## src/rtl/fuzzy_sweep_driver.sv

```systemverilog
// Sweeps a two-input controller over every (i, j) code pair, waits for its output to settle,
// and hands each sampled result downstream over a valid/ready handshake.
module fuzzy_sweep_driver #(
  parameter int unsigned SETTLE_CYCLES = 33,
  parameter int unsigned CODE_MIN      = 1,
  parameter int unsigned CODE_MAX      = 254
) (
  input  logic        clk_0,
  input  logic        Srst,
  input  logic        start,
  input  logic [7:0]  saida_defuzzy,
  output logic [7:0]  Entrada_01,
  output logic [7:0]  Entrada_02,
  output logic [23:0] res_data,
  output logic        res_valid,
  input  logic        res_ready,
  output logic        busy,
  output logic        done
);

  localparam logic [7:0]  CodeMin    = 8'(CODE_MIN);
  localparam logic [7:0]  CodeMax    = 8'(CODE_MAX);
  localparam logic [15:0] SettleLoad = 16'(SETTLE_CYCLES - 1);

  typedef enum logic [1:0] {StIdle, StSettle, StHold, StDone} state_e;

  state_e      state_q, state_d;
  logic [7:0]  i_q, i_d, j_q, j_d;
  logic [7:0]  e1_q, e1_d, e2_q, e2_d;
  logic [15:0] cnt_q, cnt_d;
  logic [23:0] data_q, data_d;
  logic        valid_q, valid_d;

  function automatic logic [7:0] clamp(input logic [7:0] v);
    if (v < CodeMin) return CodeMin;
    if (v > CodeMax) return CodeMax;
    return v;
  endfunction

  always_comb begin
    state_d = state_q;
    i_d     = i_q;
    j_d     = j_q;
    cnt_d   = cnt_q;
    e1_d    = e1_q;
    e2_d    = e2_q;
    data_d  = data_q;
    valid_d = valid_q;
    unique case (state_q)
      StIdle, StDone: begin
        if (start) begin
          i_d     = '0;
          j_d     = '0;
          cnt_d   = SettleLoad;
          e1_d    = clamp(8'd0);
          e2_d    = clamp(8'd0);
          state_d = StSettle;
        end
      end
      StSettle: begin
        if (cnt_q == '0) begin
          data_d  = {i_q, j_q, saida_defuzzy};
          valid_d = 1'b1;
          state_d = StHold;
        end else begin
          cnt_d = cnt_q - 16'd1;
        end
      end
      StHold: begin
        if (valid_q && res_ready) begin
          valid_d = 1'b0;
          if (i_q == CodeMax && j_q == CodeMax) begin
            state_d = StDone;
          end else begin
            // j is the inner index; it wraps to 0 and carries into i at the row end
            if (j_q == CodeMax) begin
              j_d = '0;
              i_d = i_q + 8'd1;
            end else begin
              j_d = j_q + 8'd1;
            end
            e1_d    = clamp(i_d);
            e2_d    = clamp(j_d);
            cnt_d   = SettleLoad;
            state_d = StSettle;
          end
        end
      end
    endcase
  end

  always_ff @(posedge clk_0 or posedge Srst) begin
    if (Srst) begin
      state_q <= StIdle;
      i_q     <= '0;
      j_q     <= '0;
      cnt_q   <= '0;
      e1_q    <= CodeMin;
      e2_q    <= CodeMin;
      data_q  <= '0;
      valid_q <= 1'b0;
    end else begin
      state_q <= state_d;
      i_q     <= i_d;
      j_q     <= j_d;
      cnt_q   <= cnt_d;
      e1_q    <= e1_d;
      e2_q    <= e2_d;
      data_q  <= data_d;
      valid_q <= valid_d;
    end
  end

  assign Entrada_01 = e1_q;
  assign Entrada_02 = e2_q;
  assign res_data   = data_q;
  assign res_valid  = valid_q;
  assign busy       = (state_q == StSettle) || (state_q == StHold);
  assign done       = (state_q == StDone);

endmodule

```

## config.mk

```make
export PLATFORM = asap7
export DESIGN_NAME = fuzzy_sweep_driver
export DESIGN_NICKNAME = d
export VERILOG_FILES = /design/src/rtl/fuzzy_sweep_driver.sv
export SDC_FILE = /design/constraint.sdc
export NUM_CORES = 1
export LEC_CHECK = 0
export BUFFER_PORTS_ARGS = -buffer_cell BUFx2_ASAP7_75t_R
export CAP_MARGIN = 20
export CORE_MARGIN = 1.5
export CORE_UTILIZATION = 45
export CORNER = WC
export CTS_CLUSTER_DIAMETER = 40
export DETAILED_ROUTE_END_ITERATION = 8
export HOLD_SLACK_MARGIN = 6.0
export PLACE_DENSITY = 0.67
export SYNTH_ARGS = -nofsm -noshare
export SYNTH_HDL_FRONTEND = slang
export SYNTH_SLANG_ARGS = --single-unit
```

## constraint.sdc

```tcl
# times in ps, capacitances in fF
create_clock -name clk_0 -period 1350 [get_ports clk_0]
set_input_delay 270 -clock clk_0 [delete_from_list [all_inputs] [get_ports clk_0]]
set_output_delay 270 -clock clk_0 [all_outputs]
set_load 1 [all_outputs]
```

; ---- Yosys cells after proc, flatten, opt, wreduce, memory -nomap -nowiden
; Cells that the tools add are included.
[totals]
in_bits = 12
wordCells = 99
reg_bits = 75
[op_classes]
n_addsub = 3
n_eq_ne = 10
n_reduce_logical = 13
order_cmp = 4
mux = 61
[op_table]
columns = op, n
row1 = 8-bit 2-to-1 mux, 26
row2 = 16-bit 2-to-1 mux, 4
row3 = 8-bit case mux with 2 select lines, 4
row4 = 16-bit case mux with 3 select lines, 1
row5 = 1-bit 2-to-1 mux, 20
row6 = "8-bit by 1-bit adder with 8-bit output, second input constant", 2
row7 = "8-bit == test, second input constant", 2
row8 = "8-bit > comparator, second input constant", 2
row9 = 16-bit zero test, 1
row10 = "8-bit by 1-bit < comparator with 1-bit output, second input constant", 2
row11 = "16-bit by 1-bit subtractor with 16-bit output, second input constant", 1
row12 = "2-bit inequality test, second input constant", 5
row13 = 2-bit 2-to-1 mux, 4
row14 = 4-bit AND reduction, 2
row15 = 2-bit case mux with 3 select lines, 1
row16 = 3-bit AND reduction, 2
row17 = "2-bit == test, second input constant", 2
row18 = 2-bit nonzero test, 2
row19 = "2-bit by 1-bit == test with 1-bit output, second input constant", 1
row20 = 1-bit logical AND, 2
row21 = 2-bit zero test, 1
row22 = 1-bit case mux with 2 select lines, 1
row23 = 2-bit AND reduction, 1
row24 = 2-bit OR reduction, 1
row25 = 1-bit logical OR, 1

; ---- Logic depth before layout (Yosys ltp)
; Gate-level depths: netlist (run 1).
[logic_depth]
ltp_word = 19
depth_mapped = 9
depth_no_buf = 6

; ---- Worst setup path before layout (run 1)
; Ideal clock, no wire load.
[synth_path]
kind = input to register
startpoint = input port start
endpoint = register j_q[3]
n_path_buf = 1
stages = 6
required_ps = 1338.8
setup_time_ps = 11.2
setup_slack_ps = 777.3
t_arrival_ps = 561.5
path_cell_list = AO221x1 -> AND2x2 -> NAND2x2 -> OR5x1 -> OA211x2 -> BUFx2
[synth_between]
elab_chain_cells = 2
[synth_lines]
columns = item, line
row1 = "start, declared", 10  ; input logic start,
row2 = 2-bit inequality test (no line), n/a
row3 = 4-bit AND reduction (no line), n/a
row4 = "end signal, assigned", 105  ; j_q <= j_d;
row5 = "end, declared", 28  ; logic [7:0] i_q, i_d, j_q, j_d;
; Every way passes these cells.
; A chain may end at the register's enable or synchronous reset.

; ---- Worst setup path in the final report (run 1)
[layout_path]
startpoint = register state_q[1]
endpoint = output port busy
[layout_between]
elab_chain_cells = 2
elab_cells_between_ends = 3
cone_classes = eq/ne: 2 / reduce/logical: 1
[layout_lines]
columns = item, line
row1 = "start, declared", 27  ; state_e state_q, state_d;
row2 = "start signal, assigned", 94  ; state_q <= StIdle;
row3 = "start signal, assigned", 103  ; state_q <= state_d;
row4 = 2-bit by 1-bit == test with 1-bit output or 2-bit == test (tied branches), 118  ; assign busy = (state_q == StSettle) || (state_q == StHold);
row5 = 1-bit logical OR (*), 118
row6 = "end, declared", 17  ; output logic busy,
; Mark *: on every way between the ends. The rest lies on a longest branch, timed or not.

==> results of run 1 <==
placed cells by master, fill, tap and decap left out, drive strengths merged:
| cell type | synthesis | routed |
|---|---|---|
| XOR2 | 1 | 1 |
| OR4 | 9 | 9 |
| AND2 | 13 | 13 |
| OR3 | 10 | 10 |
| NOR2 | 7 | 7 |
| OA211 | 4 | 4 |
| OA21 | 33 | 33 |
| BUF | 34 | 70 |
| OR5 | 10 | 10 |
| OAI21 | 14 | 14 |
| AO32 | 3 | 3 |
| XNOR2 | 4 | 4 |
| AO22 | 1 | 1 |
| AO221 | 1 | 1 |
| AND5 | 1 | 1 |
| AOI21 | 10 | 10 |
| INV | 56 | 58 |
| AND4 | 6 | 6 |
| NAND3 | 2 | 2 |
| OA22 | 1 | 1 |
| NAND2 | 39 | 39 |
| AO21 | 22 | 22 |
| AOI22 | 3 | 3 |
| OAI22 | 4 | 4 |
| DFFASRHQN | 61 | 61 |
| OR2 | 5 | 5 |
| AND3 | 13 | 13 |
| TIEHI | 1 | 61 |
cells in the mapped netlist, types with 3 or more instances:
cell type / number / area share (%)
INVx1: 55 / 4.7
BUFx2: 24 / 3.4
NAND2x1: 38 / 6.5
OR4x1: 9 / 1.8
AND4x1: 6 / 1.2
AOI22x1: 3 / 0.86
AND2x2: 11 / 1.9
AOI21x1: 10 / 2.3
OAI22x1: 4 / 1.1
OA21x2: 33 / 6.6
OA211x2: 4 / 0.92
OR3x1: 10 / 1.7
OR5x1: 10 / 2.3
NOR2x1: 7 / 1.2
AND3x1: 12 / 2.1
XNOR2x2: 3 / 0.95
OR2x2: 4 / 0.69
AO32x1: 3 / 0.69
OAI21x1: 14 / 3.2
AO21x1: 22 / 3.8
BUFx3: 6 / 1.0
DFFASRHQNx1: 61 / 46
per-layer routing:
layer	track usage (%)	up-vias
M3	11.4	162
M6	0	0
M5	2.07	0
M7	0	-
M4	1.84	33
M1	-	1345
M2	15.4	1959
power groups by stage:
stage / registers [mW] / logic (mW) / clock network, mW
after global placement: 0.0289 / 0.00277 / 0
after CTS: 0.0280 / 0.00280 / 0.0302
after global routing: 0.0279 / 0.00304 / 0.0317
after detailed placement: 0.0289 / 0.00279 / 0
after floorplan: 0.0290 / 0.00208 / 0
final: 0.0280 / 0.00280 / 0.0295
critical path, cell delays in order (launching register included):
cell and delay (ps):
DFFASRHQNx1 148, INVx1 51, AND2x2 55, OR2x2 36, BUFx2 27
flip-flops by register name, summed over array words and instances (netlist names):
signal,count
res_data,24
cnt_q,16
j_q,8
Entrada_01,6
i_q,3
state_q,2
Entrada_02,1
res_valid,1
final timing paths:
| path | start | endpoint | slack (ps) | depth (start not counted) |
|---|---|---|---|---|
| max | state_q[1] | busy | 668 | 4 |
| min | i_q[7] | i_q[7] | 88 | 1 |
| max reg2reg | Entrada_01[1] | cnt_q[1] | 792 | 6 |
| min reg2reg | i_q[7] | i_q[7] | 88 | 1 |
| max in group asynchronous | Srst | Entrada_02[0] | 938 | 3 |
| min in group asynchronous | Srst | res_data[2] | 222 | 2 |
final cells by class:
type	instances	area share, %
multi-input cells	216	38.0
well taps	76	3.79
inverters	56	4.27
repair buffers	56	7.01
tie cells	61	4.57
flip-flops and latches	61	39.6
clock buffers	14	2.54
clock inverters	2	0.250
metrics by stage:
stage                     std cells  util (%)  setup slack [ps]
after global placement          526      52.3               725
final                           542      53.8               668
after CTS                       542      53.8               661
after floorplan                 428         -               703
after global routing            542      53.8               637
after detailed placement        526      52.3               722
logic make-up (layout without fill, tap and decap cells):
| family | count (synthesis) | after routing |
|---|---|---|
| AND/OR/NAND/NOR | 115 | 115 |
| AO/OA/AOI/OAI | 96 | 96 |
| XOR/XNOR | 5 | 5 |
| buffers and inverters | 90 | 128 |
| other | 1 | 61 |
| flip-flops | 61 | 61 |
==> metrics, run 1 <==
Via Count roughly 3500; period utilization 50.5%; Post-synth top flop DFFASRHQNx1; Pint about 43 uW; routed len/inst approximately 1.7 um; vias in the first global route 3124; Simple-Gate Fraction of Synth Area ~22%; Hold Crit Class flop to flop; GRT overflow 0; Fin Clk Skew ~9.6 ps; CP startpoint kind flop; area of the multi-input gates between 20 and 25 sq um; die area around 190 sq um; routed wl M3 ~420 um; DR top layer M5; Seq cells post-synth 61; Lkg Pwr ~700 nW; area delta synth->final 15.1%; post-layout min period 682 ps; register area share after synthesis 45.5%; Setup CP Type flop to output pin; final hold viol count 0; # hold bufs at CTS 0; Peak supply drop roughly 0.00054 V; Adder-Cell Fraction of Synth Area 0%; Routed WL 916 um; async set-reset flop share out of synthesis 100%; Worst-Margin Slew 235 ps; nets@finish 473; Core ar. about 110 sq um; fillers ~590; Post-CTS Resized 0; design area between 50 and 60 sq um; CTS buffer count 9; CP Capture Type output pin; Switching Fraction 27.2%; share of power burned in registers 46.4%; hold_ws slightly below 90 ps; P_sw approximately 16 uW; vias per cell 6.46; YS warnings 1; Crit path arrival time ~400 ps; post-synthesis compound-gate area fraction around a fifth; synthesized cell area approximately 50 sq um; status completed; first-pass GRT wire length around 1500 um; gr usage total under 10%; unrepaired setup endpoints after global routing false; I/O Pins 55; main combinational cell family by area after synthesis simple AND/OR/NAND/NOR gates; FF/Latch Area between 20 and 25 sq um; clock root buffer BUFx2; Synth cell types 38; deepest clock path buffer count 2; Worst EP required 1080 ps; number of core rows 38; Overall Power 60.2 uW; Mapped Cells ~370; Placer Congestion between 0.5 and 0.6; XOR/XNOR share of the synthesized area under 10%; fmax between 1000 and 1500 MHz; Slew headroom 26.6%; depth of the CTS H-tree 3; part of the power in combinational logic under 10%; Synth Area per Inst 0.138 sq um; initial core utilization 46.8%; die width about 14 um; die boundary height ~14 um; CP max FO 10; Detail Placement HPWL between 600 and 700 um; PortBufs 54; clk sinks between 60 and 70; ANT cells 0; M2 WL between 400 and 500 um; PwrDens 1030 nW/um^2; share of layout cells above drive strength 1 29.4%; largest net degree at the start of global routing 50; Max Cap Viol 0; Clock Pin Slew Worst Setup and Hold Paths around 48 ps; setup bufs post-CTS 0; placed inst area between 50 and 60 sq um; Slew Viols, Final 0; clock share of power approximately half; Detail Route M4 WL between 60 and 70 um; DRC viols 0; setup_tns 0 ps; CTS tree done; # setup viols final 0; Worst-Skew Late Latency between 90 and 100 ps; Initial DRC Count 85; DRT antenna net count 0; Pre-antenna DRT Iters 3
(Power assumes the default switching activity.)
==> run 2, diff against run 1 <==
--- a/config.mk
+++ b/config.mk
@@ -13,7 +13,7 @@
 export CTS_CLUSTER_DIAMETER = 40
 export DETAILED_ROUTE_END_ITERATION = 8
 export HOLD_SLACK_MARGIN = 6.0
-export PLACE_DENSITY = 0.67
+export PLACE_DENSITY = 0.69
 export SYNTH_ARGS = -nofsm -noshare
 export SYNTH_HDL_FRONTEND = slang
 export SYNTH_SLANG_ARGS = --single-unit
==> constraint.sdc (replaced) <==
# times in ps, capacitances in fF
create_clock -name clk_0 -period 609 [get_ports clk_0]
set_input_delay 121.8 -clock clk_0 [delete_from_list [all_inputs] [get_ports clk_0]]
set_output_delay 121.8 -clock clk_0 [all_outputs]
set_load 1 [all_outputs]
==> metrics, run 2 (synthesis gave the netlist of run 1 again) <==
vias per cell 6.40 (-0.83%); largest net degree at the start of global routing 50 (unchanged); area delta synth->final 16.6%; placed inst area 57.4 sq um (+1.1%); fmax 1850 MHz; post-layout min period ~540 ps; Clock Pin Slew Worst Setup and Hold Paths 48 ps (about the same); setup bufs post-CTS 0 (unchanged); depth of the CTS H-tree 3 (unchanged); Setup WS post-layout 68.8 ps (-599 ps); nets@finish 481 (+1.7%); FF/Latch Area 23.1 sq um (unchanged); share of layout cells above drive strength 1 30.6% (+1.2 points); clock root buffer BUFx2; DRC viols 0 (unchanged); die boundary height 13.6 um (unchanged); max FFs per register 24 (unchanged); area of the multi-input gates 22.2 sq um (unchanged); design area 59.2 sq um (+1.3%); P_sw 36.7 uW (+120%); vias in the first global route 3258 (+4.3%); GRT overflow 0 (unchanged); Slew headroom 31.1% (+4.5 points); I/O Pins 55 (unchanged); CTS buffer count 9 (unchanged); Pre-antenna DRT Iters 4 (+1); die width 13.6 um (unchanged); Switching Fraction 26.4% (-0.79 points); CP Capture Type output pin; initial core utilization 46.8% (unchanged); fillers 581 (-1.7%); first-pass GRT wire length 1590 um (+5.5%); number of core rows 38 (unchanged); setup_tns 0 ps (unchanged); deepest clock path buffer count 2 (unchanged); Max Cap Viol 0 (unchanged); Worst-Skew Late Latency 94 ps (about the same); die area 186 sq um (unchanged); Slew Viols, Final 0 (unchanged); Worst EP required 487 ps (-593 ps); most common cell after layout, fill and taps aside BUFx2; clock share of power 51.4% (+2.5 points); Post-CTS Resized 0 (unchanged); PortBufs 54 (unchanged); routed len/inst 1.75 um (+3.4%); Routed WL 961 um (+4.9%); Hold Crit Class input port to flop; gr usage total 6.54% (+0.31 points); # hold bufs at CTS 0 (unchanged); Fin Clk Skew 8.94 ps (-0.621 ps); # setup viols final 0 (unchanged); Non-Filler Instances 550 (+1.5%); DRT antenna net count 0 (unchanged); FF-to-FF setup slack 77 ps (-715 ps); Peak supply drop 0.00137 V (+150%); Pint 102 uW (+140%); period utilization approximately 89%; Core ar. 109 sq um (unchanged); Via Count 3521 (+0.63%); CTS tree done; Setup CP Type flop to output pin; Placer Congestion 0.547 (about the same); Detail Placement HPWL 708 um (+3.6%); # placed instances 534 (+1.5%); dpl ws 88.5 ps (-634 ps); ANT cells 0 (unchanged); final hold viol count 0 (unchanged); CP max FO 10 (unchanged); Worst-Margin Slew 221 ps (-14.3 ps); PwrDens 2350 nW/um^2 (+130%); Initial DRC Count 111 (+31%); commonest cells after routing, fill and taps aside 72 x BUFx2, 61 x DFFASRHQNx1, 61 x TIEHIx1, 54 x INVx1, 38 x NAND2x1; Overall Power 139 uW (+130%); status completed; Lkg Pwr 727 nW (+3.2%); clk sinks 61 (unchanged); CP startpoint kind flop; Crit path arrival time 418 ps (+6 ps); share of power burned in registers 44.5% (-1.9 points); unrepaired setup endpoints after global routing false; part of the power in combinational logic 4.1% (-0.6 points)
## run 2: changes by cell type in the layout (fill, tap and decap cells not counted)
cell / before / now
BUFx8: 2 / 1
INVx3: 3 / 2
BUFx2: 65 / 72
BUFx5: 0 / 1
BUFx10: 2 / 4
## run 2: per-stage QoR
stage	hold slack [ps]	util, %
after floorplan	83.3	-
after global placement	87.2	52.9
after detailed placement	88.7	52.9
after CTS	51.9	54.5
after global routing	43.9	54.5
final	55.9	54.5
## run 2: final cells by class
cell class / instances / share of cell area, %
Timing Repair Buffer: 64 / 7.98
Tie cell: 61 / 4.51
Inverter: 56 / 4.21
Multi-Input combinational cell: 216 / 37.5
Clock buffer: 15 / 2.90
Clock inverter: 1 / 0.123
Tap cell: 76 / 3.74
Sequential cell: 61 / 39.0
## run 2: routing by layer
metal / vias up / share of wire, % / wire (um) / GRT usage, %
M4: 33 / 7.5 / 72 / 1.73
M2: 1944 / 44 / 419 / 16.0
M5: 0 / 3.3 / 32 / 2.34
M6: 0 / 0 / 0 / 0
M7: - / 0 / 0 / 0
M3: 184 / 45 / 437 / 12.1
M1: 1360 / - / - / -
## run 2: power groups by stage
stage               combinational (mW)  sequential [mW]  clock [mW]
floorplan                      0.00398           0.0641           0
detailed placement             0.00562           0.0639           0
finish                         0.00567           0.0618      0.0715
global placement               0.00561           0.0639           0
global route                   0.00620           0.0618      0.0755
CTS                            0.00565           0.0618      0.0724
## run 2: final timing paths
| check | startpoint | to | depth (start not counted) |
|---|---|---|---|
| worst max-delay path | state_q[1] | busy | 4 |
| worst min-delay path | saida_defuzzy[6] | res_data[6] | 2 |
| worst max register to register | j_q[2] | cnt_q[12] | 6 |
| worst min register to register | i_q[7] | i_q[7] | 1 |
| max in group asynchronous | Srst | j_q[7] | 3 |
| min in group asynchronous | Srst | res_data[22] | 2 |
## run 2: critical path: stages, from the launching register on
cell	delay, ps
DFFASRHQNx1	150
INVx1	52
AND2x2	58
OR2x2	38
BUFx2	27
==> run 3, diff against run 2 <==
--- a/config.mk
+++ b/config.mk
@@ -14,6 +14,7 @@
 export DETAILED_ROUTE_END_ITERATION = 8
 export HOLD_SLACK_MARGIN = 6.0
 export PLACE_DENSITY = 0.69
+export REMOVE_ABC_BUFFERS = 1
 export SYNTH_ARGS = -nofsm -noshare
 export SYNTH_HDL_FRONTEND = slang
 export SYNTH_SLANG_ARGS = --single-unit
==> metrics, run 3 (synthesis gave the netlist of run 1 again) <==
placed inst area 57.5 sq um (+0.13%); deepest clock path buffer count 2 (unchanged); Clock Pin Slew Worst Setup and Hold Paths 48 ps (about the same); Worst-Skew Late Latency 95 ps (about the same); final hold viol count 0 (unchanged); Detail Placement HPWL 711 um (+0.31%); Setup WS post-layout 67.7 ps (-1.13 ps); depth of the CTS H-tree 3 (unchanged); FF-to-FF setup slack 73 ps (-4 ps); Hold Path Origin saida_defuzzy[7]; status completed; DRT antenna net count 0 (unchanged); Pint 104 uW (+2.0%); Pre-antenna DRT Iters 3 (-1); Worst EP required 487 ps (about the same); PortBufs 54 (unchanged); Core ar. 109 sq um (unchanged); Worst-Margin Slew 220 ps (-0.842 ps); dpl ws 89.0 ps (+0.506 ps); Register-to-Register Path Depth 6 (unchanged); clock share of power 52.3% (+0.9 points); Routed WL 968 um (+0.73%); area delta synth->final 16.9%; part of the power in combinational logic 4.0% (about the same); Slew Viols, Final 0 (unchanged); GRT overflow 0 (unchanged); Placer Congestion 0.533 (-2.6%); Lkg Pwr 731 nW (+0.50%); CP endpoint busy; Crit path arrival time 420 ps (about the same); DRC viols 0 (unchanged); nets@finish 482 (+0.21%); clk sinks 61 (unchanged); r2r endpoint cnt_q[1]; PwrDens 2380 nW/um^2 (+1.4%); ANT cells 0 (unchanged); fin util 54.7% (+0.13 points); share of layout cells above drive strength 1 30.7% (+0.15 points); setup bufs post-CTS 0 (unchanged); Hold Crit Class input port to flop; largest net degree at the start of global routing 50 (unchanged); number of core rows 38 (unchanged); Peak supply drop 0.00120 V (-13%); gr usage total 6.53% (about the same); CTS buffer count 9 (unchanged); CP Capture Type output pin; Initial DRC Count 95 (-14%); Max Cap Viol 0 (unchanged); I/O Pins 55 (unchanged); Post-CTS Resized 0 (unchanged); initial core utilization 46.8% (unchanged); vias per cell 6.53 (+1.9%); design area 59.4 sq um (+0.25%); Slew headroom 31.3% (+0.26 points); # setup viols final 0 (unchanged); CP startpoint kind flop; Setup CP Type flop to output pin; vias in the first global route 3277 (+0.58%); # hold bufs at CTS 0 (unchanged); Fin Clk Skew 9.29 ps (+0.353 ps); commonest cells after routing, fill and taps aside 72 x BUFx2, 61 x DFFASRHQNx1, 61 x TIEHIx1, 54 x INVx1, 38 x NAND2x1; max FFs per register 24 (unchanged); critical path startpoint state_q[1]; share of power burned in registers 43.7% (-0.8 points); routed len/inst 1.76 um (+0.55%); period utilization 88.9% (+0.19 points); first-pass GRT wire length 1570 um (-0.76%); die boundary height 13.6 um (unchanged); R2R Path Start j_q[2]; Switching Fraction 26.2% (-0.18 points); post-layout min period 541 ps (+1.13 ps); most common cell after layout, fill and taps aside BUFx2; depth of the worst hold-timing path 2 (unchanged); fmax 1850 MHz (-0.21%); CTS tree done; clock root buffer BUFx2; Via Count 3596 (+2.1%); CP max FO 10 (unchanged); P_sw 37.0 uW (+1.0%); die area 186 sq um (unchanged); unrepaired setup endpoints after global routing false; die width 13.6 um (unchanged)
[run 3: routing by layer]
metal	routed length [um]	vias up	GRT usage [%]
M1	-	1362	-
M2	375	1988	14.7
M3	475	201	13.0
M4	77	45	2.06
M5	39	0	2.29
M6	0	0	0
M7	0	-	0
[run 3: cell type report]
type / count / area [sq um]
Tie cell: 61 / 2.67
Inverter: 56 / 2.49
Timing Repair Buffer: 65 / 4.80
Clock inverter: 1 / 0.0729
Clock buffer: 15 / 1.79
Sequential cell: 61 / 23.1
Tap cell: 76 / 2.22
Fill cell: 578 / 49.2
Multi-Input combinational cell: 216 / 22.2
[run 3: per-stage QoR]
stage,power (mW),setup TNS (ps),hold slack (ps),cells
finish,0.141,0,53.3,551
CTS,0.143,0,49.0,551
global route,0.146,0,40.5,551
floorplan,0.0680,-2558,83.3,394
global placement,0.0695,0,86.8,535
detailed placement,0.0695,0,89.5,535
[run 3: power by group through the flow]
stage | Sequential [mW] | Combinational (mW) | Clock [mW]
floorplan | 0.0641 | 0.00389 | 0
global placement | 0.0639 | 0.00560 | 0
detailed placement | 0.0639 | 0.00560 | 0
CTS | 0.0618 | 0.00560 | 0.0753
global route | 0.0618 | 0.00616 | 0.0783
finish | 0.0618 | 0.00566 | 0.0739
[run 3: how the worst min path moves through the flow]
stage               slack [ps]          end
floorplan                   83       i_q[7]
finish                      53  res_data[7]
global route                41  res_data[5]
global placement            87       i_q[7]
CTS                         49  res_data[5]
detailed placement          90       i_q[7]
[run 3: worst max-delay path, cell delays in order, from the launching register on]
cell and delay (ps):
DFFASRHQNx1 151, INVx1 52, AND2x2 58, OR2x2 38, BUFx2 27
